File: config.mk
export PLATFORM = ihp-sg13g2
export DESIGN_NAME = picoblaze_irq_arbiter
export DESIGN_NICKNAME = d
export VERILOG_FILES = /design/src/rtl/picoblaze_irq_arbiter.sv
export SDC_FILE = /design/constraint.sdc
export NUM_CORES = 1
export LEC_CHECK = 0
export BUFFER_PORTS_ARGS = -buffer_cell sg13g2_buf_1
export CELL_PAD_IN_SITES_DETAIL_PLACEMENT = 1
export CELL_PAD_IN_SITES_GLOBAL_PLACEMENT = 1
export CORE_AREA = 20 20 178 103
export CTS_CLUSTER_DIAMETER = 50
export CTS_CLUSTER_SIZE = 8
export DETAILED_ROUTE_END_ITERATION = 10
export DIE_AREA = 0 0 198 123
export GPL_ROUTABILITY_DRIVEN = 1
export GPL_TIMING_DRIVEN = 0
export PLACE_DENSITY = 0.89
export SYNTH_ARGS = -nofsm -noshare
export SYNTH_HDL_FRONTEND = slang
export SYNTH_SLANG_ARGS = --single-unit
File: constraint.sdc
create_clock -name clk -period 1.3 [get_ports clk]
set_input_delay 0.065 -clock clk [delete_from_list [all_inputs] [get_ports clk]]
set_output_delay 0.065 -clock clk [all_outputs]
set_load 0.05 [all_outputs]
File: src/rtl/picoblaze_irq_arbiter.sv
// picoblaze_irq_arbiter
// Shares the single KCPSM6 interrupt line and in_port between N_SRC event
// sources. Each source posts a one-cycle request with an 8-bit payload; the
// arbiter latches it as pending, grants one source at a time, raises
// interrupt, and after interrupt_ack exposes the source index (SRC_PORT) and
// payload (DATA_PORT). Reading DATA_PORT retires the grant.
//
// Build option: define ARB_ROUND_ROBIN_EN for round-robin selection starting
// after the last granted source. Without it, the lowest pending index wins.
module picoblaze_irq_arbiter #(
    parameter int          N_SRC      = 4,
    parameter logic [7:0]  SRC_PORT   = 8'h00,
    parameter logic [7:0]  DATA_PORT  = 8'h03,
    parameter int          GAP_CYCLES = 2
) (
    input  logic                 clk,
    input  logic                 reset,
    input  logic [N_SRC-1:0]     req,
    input  logic [8*N_SRC-1:0]   req_data,
    input  logic [7:0]           ext_in_port,
    input  logic [7:0]           port_id,
    input  logic                 read_strobe,
    input  logic                 interrupt_ack,
    output logic                 interrupt,
    output logic [7:0]           in_port,
    output logic [N_SRC-1:0]     pending,
    output logic [N_SRC-1:0]     overflow,
    output logic                 busy
);

    localparam int IDX_W = $clog2(N_SRC);
    localparam int GAP_W = (GAP_CYCLES > 1) ? $clog2(GAP_CYCLES) : 1;

    typedef enum logic [1:0] {IDLE, IRQ, SERVE, GAP} state_t;

    state_t             state_reg;
    logic               interrupt_reg;
    logic [IDX_W-1:0]   grant_idx_reg;
    logic [7:0]         grant_data_reg;
    logic [GAP_W-1:0]   gap_cnt_reg;
    logic [N_SRC-1:0]   pending_reg;
    logic [N_SRC-1:0]   overflow_reg;
    logic [7:0]         slot_data_reg [N_SRC];

    logic [7:0]         req_bytes [N_SRC];
    logic [N_SRC-1:0]   retire_hit;
    logic               retire;
    logic [IDX_W-1:0]   winner_idx;
    logic [IDX_W-1:0]   scan_idx;
    logic               winner_valid;

`ifdef ARB_ROUND_ROBIN_EN
    logic [IDX_W-1:0]   last_grant_reg;
    int                 rr_cand;
`endif

    // The ISR retires the current grant by reading the payload port
    assign retire = (state_reg == SERVE) && read_strobe && (port_id == DATA_PORT);

    generate
        for (genvar gi = 0; gi < N_SRC; gi++) begin : g_src
            assign req_bytes[gi]  = req_data[8*gi +: 8];
            assign retire_hit[gi] = retire && (grant_idx_reg == IDX_W'(gi));
        end
    endgenerate

    // Request latch: a retire in the same cycle lets a fresh request take the slot
    always_ff @(posedge clk) begin
        if (reset) begin
            pending_reg  <= '0;
            overflow_reg <= '0;
            for (int i = 0; i < N_SRC; i++) begin
                slot_data_reg[i] <= '0;
            end
        end else begin
            for (int i = 0; i < N_SRC; i++) begin
                if (req[i]) begin
                    if (!pending_reg[i] || retire_hit[i]) begin
                        pending_reg[i]   <= 1'b1;
                        slot_data_reg[i] <= req_bytes[i];
                    end else begin
                        overflow_reg[i]  <= 1'b1;
                    end
                end else if (retire_hit[i]) begin
                    pending_reg[i] <= 1'b0;
                end
            end
        end
    end

    // Winner selection among pending sources
    always_comb begin
        winner_valid = |pending_reg;
        winner_idx   = '0;
        scan_idx     = '0;
`ifdef ARB_ROUND_ROBIN_EN
        rr_cand = 0;
        // Scan from farthest to nearest so the first index after the last grant wins
        for (int k = N_SRC; k >= 1; k--) begin
            rr_cand  = (int'(last_grant_reg) + k) % N_SRC;
            scan_idx = IDX_W'(rr_cand);
            if (pending_reg[scan_idx]) begin
                winner_idx = scan_idx;
            end
        end
`else
        // Scan downwards so the lowest pending index wins
        for (int k = N_SRC - 1; k >= 0; k--) begin
            scan_idx = IDX_W'(k);
            if (pending_reg[scan_idx]) begin
                winner_idx = scan_idx;
            end
        end
`endif
    end

    // Grant FSM: IDLE -> IRQ -> SERVE -> GAP -> IDLE, interrupt registered
    always_ff @(posedge clk) begin
        if (reset) begin
            state_reg      <= IDLE;
            interrupt_reg  <= 1'b0;
            grant_idx_reg  <= '0;
            grant_data_reg <= '0;
            gap_cnt_reg    <= '0;
`ifdef ARB_ROUND_ROBIN_EN
            last_grant_reg <= IDX_W'(N_SRC - 1);
`endif
        end else begin
            case (state_reg)
                IDLE: begin
                    if (winner_valid) begin
                        grant_idx_reg  <= winner_idx;
                        grant_data_reg <= slot_data_reg[winner_idx];
                        interrupt_reg  <= 1'b1;
                        state_reg      <= IRQ;
`ifdef ARB_ROUND_ROBIN_EN
                        last_grant_reg <= winner_idx;
`endif
                    end
                end
                IRQ: begin
                    if (interrupt_ack) begin
                        interrupt_reg <= 1'b0;
                        state_reg     <= SERVE;
                    end
                end
                SERVE: begin
                    if (retire) begin
                        gap_cnt_reg <= '0;
                        state_reg   <= GAP;
                    end
                end
                GAP: begin
                    if (gap_cnt_reg == GAP_W'(GAP_CYCLES - 1)) begin
                        state_reg <= IDLE;
                    end else begin
                        gap_cnt_reg <= gap_cnt_reg + 1'b1;
                    end
                end
                default: begin
                    state_reg     <= IDLE;
                    interrupt_reg <= 1'b0;
                end
            endcase
        end
    end

    // Read-port mux; SRC_PORT reports 8'hFF whenever no grant is being served
    always_comb begin
        in_port = ext_in_port;
        if (port_id == SRC_PORT) begin
            in_port = (state_reg == SERVE) ? 8'(grant_idx_reg) : 8'hFF;
        end else if ((port_id == DATA_PORT) && (state_reg == SERVE)) begin
            in_port = grant_data_reg;
        end
    end

    assign interrupt = interrupt_reg;
    assign pending   = pending_reg;
    assign overflow  = overflow_reg;
    assign busy      = (state_reg != IDLE);

endmodule

# --- After elaboration in Yosys (flattened, before gate mapping) ---
# Memories as Yosys holds them, arrays and structs flattened. A register that Yosys moved wholly into a read port is not among the register bits.
# Cells that the tools add are included.
op_classes:
  add_sub_neg: 1
  n_eq_ne: 15
  muxes: 52
  bitwise_logic: 8
  reduce_logical: 38
ops:
  columns: ["operator", "count"]
  rows:
  - ["2-to-1 mux 8 bit", 7]
  - ["2-to-1 mux 1 bit", 34]
  - ["AND reduction 2 bit", 10]
  - ["2-to-1 mux 2 bit", 8]
  - ["nonzero test 2 bit", 7]
  - ["== test 2 bit, second input constant", 4]
  - ["== test 8 x 2 -> 1 bit, second input constant", 1]
  - ["zero test 8 bit", 1]
  - ["!= test 2 x 1 -> 1 bit, second input constant", 4]
  - ["!= test 2 bit, second input constant", 4]
  - ["one-hot mux 2 bit (4 select lines)", 1]
  - ["logical AND 1 bit", 7]
  - ["== test 2 x 1 -> 1 bit, second input constant", 2]
  - ["zero test 1 bit", 4]
  - ["zero test 2 bit", 2]
  - ["logical OR 1 bit", 4]
  - ["NOT 1 bit", 4]
  - ["bitwise OR 1 bit", 4]
  - ["one-hot mux 1 bit (2 select lines)", 2]
  - ["AND reduction 4 bit", 1]
  - ["OR reduction 4 bit", 1]
  - ["AND reduction 3 bit", 1]
  - ["adder 1 bit, second input constant", 1]
word_totals:
  reg_bits: 14
  ramBits: 32
  in_bits: 56
  word_cells: 127
  n_memories: 1
memory_table:
  columns: ["memory", "words", "word_bits", "read_ports", "rd_clocked_by_memory_dff", "write_ports", "line", "text"]
  rows:
  - ["slot_data_reg", 4, 8, 1, 1, 4, "43", "logic [7:0] slot_data_reg [N_SRC];"]

# --- Longest topological paths before layout ---
# Gate-level depths: netlist of run 1.
logic_depth:
  ltp_word: 10
  depth_mapped: 7
  depth_no_buf: 5

# --- Worst setup path after synthesis of run 1 ---
# No wires, ideal clock.
synth_timing:
  path_kind: "register -> output"
  startpoint: "reg state_reg[0]"
  endpoint: "out in_port[2]"
  arrival_time_ns: 1.387
  t_required_ns: 1.235
  path_slack_ns: -0.152
  stages_incl_launch_ff: 6
  path_cell_list: "dfrbpq_1 > nand2b_1 > nor4_2 > buf_2 > nor3_1 > nor3_1"
synth_between:
  elab_chain_cells: 4
  elab_cells_between_ends: 5
synth_lines:
  columns: ["element", "line", "text"]
  rows:
  - ["from (decl)", "36", "state_t state_reg;"]
  - ["from (signal assigned)", "120", "state_reg <= IDLE;"]
  - ["from (signal assigned)", "135", "state_reg <= IRQ;"]
  - ["from (signal assigned)", "144", "state_reg <= SERVE;"]
  - ["== test 2 bit (*)", "172, 173", null]
  - ["logical AND 1 bit", "173", "end else if ((port_id == DATA_PORT) && (state_reg == SERVE)) begin"]
  - ["2-to-1 mux 8 bit", "173", null]
  - ["2-to-1 mux 8 bit (*)", "171", "if (port_id == SRC_PORT) begin"]
  - ["to (decl)", "25", "output logic [7:0] in_port,"]
# Every way passes the cells marked *; elsewhere a longest branch is shown, timed or not.

# --- Worst setup path after layout of run 1 ---
layout_timing:
  startpoint: "reg state_reg[0]"
  endpoint: "out in_port[1]"
# The elaborated chain is that of the path after synthesis.

==> run metrics, run 1 <==
run status=finished with violations; violated checks=negative setup slack; CTS tree=built; worst hold start=req[3]; slew at the pin closest to its max-slew limit=0.313 ns; Yosys warnings=1; hpwl dp=11300 um; slack of the critical path=-0.0185 ns; Setup crit start=state_reg[0]; RD Place Congestion=0.560; CP startpoint kind=register; Buffers on Ports=72; Largest register FFs=32; share of post-route cells with drive strength above 1=12.4%; via count=2700; Iter 0 DRT Violations=149; Synth Register Bits=54; leading area contributor after synthesis=dfrbpq_1; worst hold path type=in2reg; fin crit share=101%; antenna cells=0; Total GRT Usage=7.67%; CP Max Fanout=8; Max Clk Rate=0.758 GHz; Cell Pwr Density=575 nW/um2; pins over their fanout limit=0; slew margin rel.=87.5%; Max Cap Violations=0; DR WL/cell=29.2 um; pin count of the biggest net entering global routing=9; Fillers=873; Post-Syn Instances=316; synthesized cell area=5270 um2; area of the multi-input gates=2530 um2; die area=24400 um2; RR Startpoint=state_reg[0]; peak supply drop=8.49 mV; arrival time at the worst endpoint=1.25 ns; num ports=74; clock skew=0.00465 ns; Mean Syn Cell Area=16.7 um2; cts hold-fix bufs=0; WP data required=1.24 ns; Setup Crit Path Kind=reg2out; top-area cell type share of the netlist area=50.2%; worst-skew pair later-pin latency=0.18 ns; antenna violations before repair=0; library cells used by synthesis=24; tap cells=0; sequential share of the synthesized area=50.2%; Final setup violation count=2; Placed Instances=453; Tmin final=1.32 ns; global-route wire length before repair=21100 um; vias per cell=5.60; Final Slew Violations=0; Reg area=2650 um2; number of global-route vias before repair=3001; TritonCTS Buffers=9; Clock Sink Count=54; TritonRoute pass-1 iters=4; CP Capture Type=output port; Clock Tree Buf Depth=2; Reg clk slew, reported paths=0.03 ns; final wirelength=14100 um; core area=12500 um2; Leakage=331 nW; P&R area growth vs syn=32.0%; largest cells by area after synthesis=dfrbpq_1, mux2_1, and2_1; RSZ-0062 raised after global routing=yes; Die Wd=198 um; Routed Antenna Nets=0; Final Hold Fails=0; row cnt=21; # H-tree levels=3; # DRC=0; grt ovf=0; total negative slack=-0.0226 ns; Root Driver=buf_8; Nets=533; initial core utilization=42.1%; utilization after layout=55.6%; Non-Filler Instances=482; Die Span Y=123 um
==> what timing repair did <==
action,CTS,global route
setup buffers,12,2
pin swaps,4,1
gates resized for setup,28,21
setup endpoints to repair,53,51
==> report_power, final <==
part / switching (mW) / total [mW] / internal, mW
registers: 0.0565 / 2.45 / 2.39
logic: 0.334 / 0.578 / 0.244
clock network: 0.416 / 0.974 / 0.558
==> metal layers <==
| layer | up-vias | track usage, % | wire length [um] |
|---|---|---|---|
| Metal1 | 1406 | - | - |
| Metal2 | 1215 | 17.1 | 6620 |
| Metal3 | 76 | 13.9 | 7020 |
| Metal4 | 3 | 0 | 425 |
| Metal5 | - | 0 | 23 |
==> cells by family (layout without fill, tap and decap cells) <==
kind of cell	count (synthesis)	after routing	synth area share (%)
AOI/OAI and AO/OA	56	56	10.6
buffers and inverters	35	148	4.44
DFF	54	54	50.2
muxes	32	32	11.0
other	1	54	0.138
and+or+nand+nor	138	138	23.6
==> per-stage QoR <==
stage / instance area [um2] / hold WS [ns] / power (mW) / worst slack, ns
floorplan: 5700 / 0.160 / 2.81 / 0.0113
global placement: 6220 / 0.270 / 2.95 / -0.153
detailed placement: 6310 / 0.276 / 2.99 / -0.434
CTS: 6800 / 0.0863 / 3.98 / 0.00304
global route: 6950 / 0.0933 / 4.13 / -0.0649
finish: 6950 / 0.0931 / 4.00 / -0.0185
==> Yosys cell counts, drive strengths merged <==
cell type / n
a21o: 3
a21oi: 18
a221oi: 3
a22oi: 13
and2: 34
buf: 18
dfrbpq: 54
inv: 17
mux2: 32
nand2: 12
nand2b: 16
nand3: 10
nand4: 4
nor2: 23
nor2b: 3
nor3: 21
nor4: 5
o21ai: 19
or2: 8
or4: 2
tiehi: 1
==> critical path, cell delays in order (launching register included) <==
cell	delay, ns
dfrbpq_2	0.19
nand2b_2	0.12
buf_4	0.09
nor4_2	0.11
buf_2	0.13
buf_8	0.08
nor3_2	0.03
a221oi_1	0.13
buf_4	0.19
==> cell usage in the layout (no fill, tap or decap) <==
master    netlist  final
a21o_1          3      3
a21oi_1        18     17
a21oi_2         0      1
a221oi_1        3      3
a22oi_1        13     13
and2_1         34     34
buf_1          12     95
buf_2           6      7
buf_4           0     12
buf_8           0     15
dfrbpq_1       54     52
dfrbpq_2        0      2
inv_1          17     19
mux2_1         32     32
nand2_1        12     12
nand2b_1       16     13
nand2b_2        0      3
nand3_1        10     10
nand4_1         4      4
nor2_1         23     21
nor2_2          0      2
nor2b_1         2      2
nor2b_2         1      1
nor3_1         21      9
nor3_2          0     12
nor4_2          2      5
o21ai_1        19     19
or2_1           8      8
or4_1           2      2
tiehi           1     54
==> area by class of cell <==
class                   instances  share of cell area [%]
plain buffers                  17                    2.37
inverters                      17                    1.33
tie cells                      54                    5.64
clock buffers                  14                    3.57
multi-input cells             226                    36.4
repair buffers                 98                    12.5
clock inverters                 2                   0.157
flip-flops and latches         54                    38.1
==> final timing paths <==
| check | cells after the start | slack [ns] | endpoint |
|---|---|---|---|
| hold reg to reg | 2 | 0.28 | overflow[1] |
| setup / recovery | 8 | -0.02 | in_port[1] |
| hold / removal | 3 | 0.09 | pending[3] |
| setup reg to reg | 8 | 0.02 | slot_data_reg[2][2] |
Note: power is estimated with default switching activity, not from simulation.
==> run 2: changes to the inputs <==
--- a/config.mk
+++ b/config.mk
@@ -8,14 +8,15 @@
 export BUFFER_PORTS_ARGS = -buffer_cell sg13g2_buf_1
 export CELL_PAD_IN_SITES_DETAIL_PLACEMENT = 1
 export CELL_PAD_IN_SITES_GLOBAL_PLACEMENT = 1
-export CORE_AREA = 20 20 178 103
+export CORE_AREA = 20 20 132 135
 export CTS_CLUSTER_DIAMETER = 50
 export CTS_CLUSTER_SIZE = 8
 export DETAILED_ROUTE_END_ITERATION = 10
-export DIE_AREA = 0 0 198 123
+export DIE_AREA = 0 0 152 155
 export GPL_ROUTABILITY_DRIVEN = 1
 export GPL_TIMING_DRIVEN = 0
-export PLACE_DENSITY = 0.89
+export PLACE_DENSITY = 0.9
+export SETUP_SLACK_MARGIN = 0.05
 export SYNTH_ARGS = -nofsm -noshare
 export SYNTH_HDL_FRONTEND = slang
 export SYNTH_SLANG_ARGS = --single-unit
==> run 2 against run 1 <==
- the flow now finishes without violations
- fmax increased by 4.5%
- flip-flop and latch count did not move
- clock power down 30%
- combinational power is 0.9% lower
- sequential power hardly changed
- highest routed layer is now Metal4
- first-iteration DRC count grew 4.0%
- non-clock buffer count down 3
- final cell count decreased by 0.62%
- routed wire length fell by 8.4%
==> run metrics, run 2 (synthesis gave the netlist of run 1 again) <==
run status=finished clean (was finished with violations); Setup Crit Path Kind=in2out (was reg2out); Max Clk Rate=0.792 GHz (was 0.758 GHz); most common cell after layout, fill and taps aside=buf_1 (unchanged); Flop pwr share=66.0% (was 61.2%); fin crit share=97.1% (was 101%); combinational share of power=15.5% (was 14.5%); worst hold start=req[2] (was req[3]); arrival time at the worst endpoint=1.20 ns (was 1.25 ns); die area=23600 um2 (was 24400 um2); Largest register FFs=32 (unchanged); TritonRoute pass-1 iters=6 (was 4); Placed Instances=453 (unchanged); TritonCTS Buffers=9 (unchanged); Iter 0 DRT Violations=155 (was 149); Final Slew Violations=0 (unchanged); core area=12300 um2 (was 12500 um2); CP startpoint kind=primary input (was register); Final setup violation count=0 (was 2); number of global-route vias before repair=2720 (was 3001); final wirelength=12900 um (was 14100 um); Tmin final=1.26 ns (was 1.32 ns); clock network fraction of design power=18.5% (was 24.4%); CP Capture Type=output port (unchanged); Metal2 wire length=7310 um (was 6620 um); # DRC=0 (unchanged); Nets=530 (was 533); placed inst area=6310 um2 (unchanged); total negative slack=0 ns (was -0.0226 ns); Cell Pwr Density=534 nW/um2 (was 575 nW/um2); RSZ-0062 raised after global routing=yes (unchanged); Non-Filler Instances=479 (was 482); Final Hold Fails=0 (unchanged); Switching Fraction=20.4% (was 20.2%); Metal3 WL=5320 um (was 7020 um); worst-skew pair later-pin latency=0.24 ns (was 0.18 ns); Reg clk slew, reported paths=0.06 ns (was 0.03 ns); Metal4 Wirelength=280 um (was 425 um); vias per cell=5.42 (was 5.60); reg2reg end=grant_data_reg[4] (was slot_data_reg[2][2]); utilization after layout=56.3% (was 55.6%); CP Max Fanout=8 (unchanged); Hold Path Stages=3 (unchanged); pins over their fanout limit=0 (unchanged); Buffers on Ports=72 (unchanged); Die Span Y=155 um (was 123 um); global-route wire length before repair=19500 um (was 21100 um); row cnt=29 (was 21); Non-Filler Cell Area, Final=6900 um2 (was 6950 um2); CTS tree=built (unchanged); Clock Sink Count=54 (unchanged); WP data required=1.24 ns (about the same); antenna cells=0 (unchanged); RD Place Congestion=0.583 (was 0.560); DR WL/cell=26.9 um (was 29.2 um); num ports=74 (unchanged); pin count of the biggest net entering global routing=9 (unchanged); peak supply drop=4.60 mV (was 8.49 mV); share of post-route cells with drive strength above 1=12.7% (was 12.4%); Fillers=850 (was 873); most frequent cells in the layout=buf_1, tiehi, dfrbpq_1 (unchanged); initial core utilization=43.0% (was 42.1%); Overall Power=3.68 mW (was 4.00 mW); flop2flop setup slack=0.05 ns (was 0.02 ns); sw power=0.751 mW (was 0.807 mW); Leakage=320 nW (was 331 nW); clock skew=0.00601 ns (was 0.00465 ns); Max Cap Violations=0 (unchanged); worst hold path type=in2reg (unchanged); Die Wd=152 um (was 198 um); worst hold endpoint=pending[2] (was pending[3]); P&R area growth vs syn=30.9% (was 32.0%); Total GRT Usage=7.48% (was 7.67%); Root Driver=buf_4 (was buf_8); grt ovf=0 (unchanged); tap cells=0 (unchanged); slew margin rel.=90.2% (was 87.5%); R2R cell count=9 (was 8); Int Power=2.93 mW (was 3.19 mW); hpwl dp=10100 um (was 11300 um); RR Startpoint=state_reg[0] (unchanged); Clock Tree Buf Depth=2 (unchanged); slew at the pin closest to its max-slew limit=0.246 ns (was 0.313 ns); via count=2596 (was 2700); antenna violations before repair=0 (unchanged); Routed Antenna Nets=0 (unchanged); # H-tree levels=3 (unchanged)
==> run 2: cell count changes in the layout (fill, tap and decap cells not counted), sizes merged <==
cell,delta
buf,-3
==> run 2: how the worst max path moves through the flow <==
stage / start / to / slack, ns / depth (start not counted)
2_1_floorplan: state_reg[0] / in_port[0] / 0.01 / 5
3_5_place_dp: state_reg[0] / in_port[3] / -0.23 / 7
4_1_cts: state_reg[0] / in_port[6] / 0.04 / 7
5_1_grt: state_reg[0] / in_port[7] / -0.03 / 7
3_3_place_gp: port_id[6] / in_port[0] / -0.09 / 6
6_report: port_id[6] / in_port[2] / 0.04 / 8
==> run 2: critical path: stages <==
cell and delay, ns:
buf_1 0.06, or4_1 0.27, nor4_2 0.19, buf_2 0.15, buf_2 0.15, nor3_2 0.07
nor3_2 0.13, buf_8 0.12
==> run 2: cell type report <==
type,instances,area [um2],area share (%)
Timing Repair Buffer,94,831,12.0
Inverter,17,92.5,1.34
Clock buffer,14,167,2.42
Sequential cell,54,2650,38.4
Tie cell,54,392,5.68
Buffer,18,218,3.16
Clock inverter,2,10.9,0.158
Multi-Input combinational cell,226,2540,36.8
==> run 2: stage by stage <==
step                hold slack (ns)  setup WS, ns
floorplan                     0.160        0.0113
global placement              0.263       -0.0892
detailed placement            0.272        -0.232
CTS                          0.0110        0.0359
global route                 0.0175       -0.0345
finish                       0.0261        0.0378
==> run 2: power by group through the flow <==
stage | registers (mW) | logic, mW | clock network (mW)
2_1_floorplan | 2.48 | 0.330 | 0
3_3_place_gp | 2.46 | 0.482 | 0
3_5_place_dp | 2.47 | 0.512 | 0
4_1_cts | 2.43 | 0.555 | 0.709
5_1_grt | 2.44 | 0.625 | 0.765
6_report | 2.43 | 0.573 | 0.682
==> run 2: what timing repair did <==
item                                   in CTS  in global routing
setup buffers                              10                  0
setup endpoints to repair                  47                 48
endpoints found under the hold margin       0                  0
hold buffers                                0                  0
gates resized for setup                    48                 12
pin swaps                                  10                  6
==> run 2: routing by layer <==
layer / share of wire, % / GRT usage [%]
Metal5: 0 / 0
Metal3: 41 / 10.9
Metal4: 2.2 / 0
Metal2: 57 / 20.3
==> run 3: changes to the inputs <==
--- a/config.mk
+++ b/config.mk
@@ -15,6 +15,7 @@
 export DIE_AREA = 0 0 152 155
 export GPL_ROUTABILITY_DRIVEN = 1
 export GPL_TIMING_DRIVEN = 0
+export MAX_ROUTING_LAYER = Metal4
 export PLACE_DENSITY = 0.9
 export SETUP_SLACK_MARGIN = 0.05
 export SYNTH_ARGS = -nofsm -noshare
==> run 3 against run 2 <==
- flip-flop and latch count unchanged
- combinational power about the same
- clock skew about the same
- highest routed layer unchanged
- sequential share of layout area unchanged
- register-to-register slack about the same
- worst hold slack got worse by 0.0095 ns
- critical endpoint unchanged
- clock power increased by 1%
- non-clock buffer count unchanged
==> run metrics, run 3 (synthesis gave the netlist of run 1 again) <==
Max Cap Violations=0 (unchanged); most common cell after layout, fill and taps aside=buf_1 (unchanged); Root Driver=buf_4 (unchanged); TritonCTS Buffers=9 (unchanged); most frequent cells in the layout=buf_1, tiehi, dfrbpq_1 (unchanged); placed inst area=6310 um2 (unchanged); # H-tree levels=3 (unchanged); number of global-route vias before repair=2731 (was 2720); worst-skew pair later-pin latency=0.24 ns (about the same); GRT Metal3 Usage=10.9% (about the same); Switching Fraction=20.6% (was 20.4%); slack of the critical path=0.0468 ns (was 0.0378 ns); Buffers on Ports=72 (unchanged); Cell Pwr Density=536 nW/um2 (was 534 nW/um2); pin count of the biggest net entering global routing=9 (unchanged); pre-CTS setup slack=-0.232 ns (unchanged); num ports=74 (unchanged); worst hold path type=in2reg (unchanged); Die Span Y=155 um (unchanged); Max Clk Rate=0.798 GHz (was 0.792 GHz); fin crit share=96.4% (was 97.1%); Largest register FFs=32 (unchanged); share of post-route cells with drive strength above 1=12.7% (unchanged); arrival time at the worst endpoint=1.19 ns (was 1.20 ns); TritonRoute pass-1 iters=4 (was 6); pins over their fanout limit=0 (unchanged); via count=2584 (was 2596); antenna violations before repair=0 (unchanged); Clock Tree Buf Depth=2 (unchanged); Overall Power=3.69 mW (was 3.68 mW); global-route wire length before repair=19600 um (was 19500 um); Final Slew Violations=0 (unchanged); antenna cells=0 (unchanged); clock skew=0.00592 ns (was 0.00601 ns); tap cells=0 (unchanged); die area=23600 um2 (unchanged); Fillers=850 (unchanged); crit-path max cell delay=0.27 ns (about the same); # DRC=0 (unchanged); utilization after layout=56.3% (unchanged); Total GRT Usage=10.5% (was 7.48%); Flop pwr share=65.8% (was 66.0%); Die Wd=152 um (unchanged); R2R cell count=9 (unchanged); Int Power=2.93 mW (about the same); Hold Path Stages=3 (unchanged); run status=finished clean (unchanged); DR WL/cell=27.0 um (was 26.9 um); Non-Filler Instances=479 (unchanged); RSZ-0062 raised after global routing=yes (unchanged); Tmin final=1.25 ns (was 1.26 ns); clock network fraction of design power=18.7% (was 18.5%); total negative slack=0 ns (unchanged); row cnt=29 (unchanged); Nets=530 (unchanged); initial core utilization=43.0% (unchanged); RD Place Congestion=0.711 (was 0.583); Stages on worst setup path=8 (unchanged); CP startpoint kind=primary input (unchanged); Final setup violation count=0 (unchanged); Metal2 Track Usage GR=20.3% (about the same); WP data required=1.24 ns (about the same); Iter 0 DRT Violations=180 (was 155); Final Hold Fails=0 (unchanged); Top Usage Layer GRT=Metal2 (unchanged); cts hold-fix bufs=0 (unchanged); slew margin rel.=90.3% (was 90.2%); Metal4 track demand over resource=0% (unchanged); peak supply drop=4.59 mV (was 4.60 mV); Non-Filler Cell Area, Final=6900 um2 (unchanged); Placed Instances=453 (unchanged); slowest CP cell=or4_1 (unchanged); Leakage=320 nW (unchanged); hpwl dp=10100 um (unchanged); Reg clk slew, reported paths=0.06 ns (about the same); Routed Antenna Nets=0 (unchanged); final wirelength=12900 um (about the same); CP cell instances=buf_1 > or4_1 > nor4_2 > buf_2 > buf_2 > nor3_2 > nor3_2 > buf_8 (unchanged); vias per cell=5.39 (was 5.42); P&R area growth vs syn=30.9% (unchanged); combinational share of power=15.5% (about the same); CP Max Fanout=8 (unchanged); sw power=0.761 mW (was 0.751 mW); core area=12300 um2 (unchanged); Hold WS=0.0166 ns (was 0.0261 ns); slew at the pin closest to its max-slew limit=0.244 ns (was 0.246 ns); grt ovf=0 (unchanged); CP Capture Type=output port (unchanged); Clock Sink Count=54 (unchanged); Setup Crit Path Kind=in2out (unchanged); CTS tree=built (unchanged); crit path buf inv count=4 (unchanged); Crit path max-delay family=simple AND/OR/NAND/NOR gates (unchanged)
-- run 3: cell counts in the layout (fill, tap and decap cells not counted) --
Identical to the previous run, type by type.
-- run 3: final timing paths --
kind	slack, ns	end	startpoint
worst max-delay path	0.05	in_port[2]	port_id[6]
worst min-delay path	0.02	pending[2]	req[2]
worst max register to register	0.06	grant_data_reg[4]	state_reg[0]
worst min register to register	0.29	overflow[1]	overflow[1]
-- run 3: final cells by class --
type	instances	area (um2)	share of cell area, %
Timing Repair Buffer	94	831	12.0
Clock buffer	14	167	2.42
Sequential cell	54	2650	38.4
Buffer	18	218	3.16
Clock inverter	2	10.9	0.158
Tie cell	54	392	5.68
Inverter	17	92.5	1.34
Multi-Input combinational cell	226	2540	36.8
-- run 3: layer usage --
metal | vias up | routed length, um
Metal2 | 1147 | 7310
Metal4 | 0 | 250
Metal1 | 1399 | -
Metal3 | 38 | 5380
Metal5 | - | 0
-- run 3: power by group through the flow --
stage	combinational, mW	clock [mW]	sequential, mW
floorplan	0.330	0	2.48
global placement	0.482	0	2.46
detailed placement	0.512	0	2.47
CTS	0.555	0.709	2.43
global route	0.625	0.767	2.44
finish	0.574	0.691	2.43
-- run 3: worst register-to-register path, delay by kind of cell (launching register included) --
kind	cells	stage delay, ns
buffers and inverters	4	0.46
AOI/OAI and AO/OA	2	0.20
and+or+nand+nor	3	0.28
DFF	1	0.19
-- run 3: timing repair --
item                                    CTS  global route
pin swaps                                10             6
setup buffers                            10             0
gates resized for setup                  48            12
endpoints found under the setup margin   47            48
hold endpoints to repair                  0             0
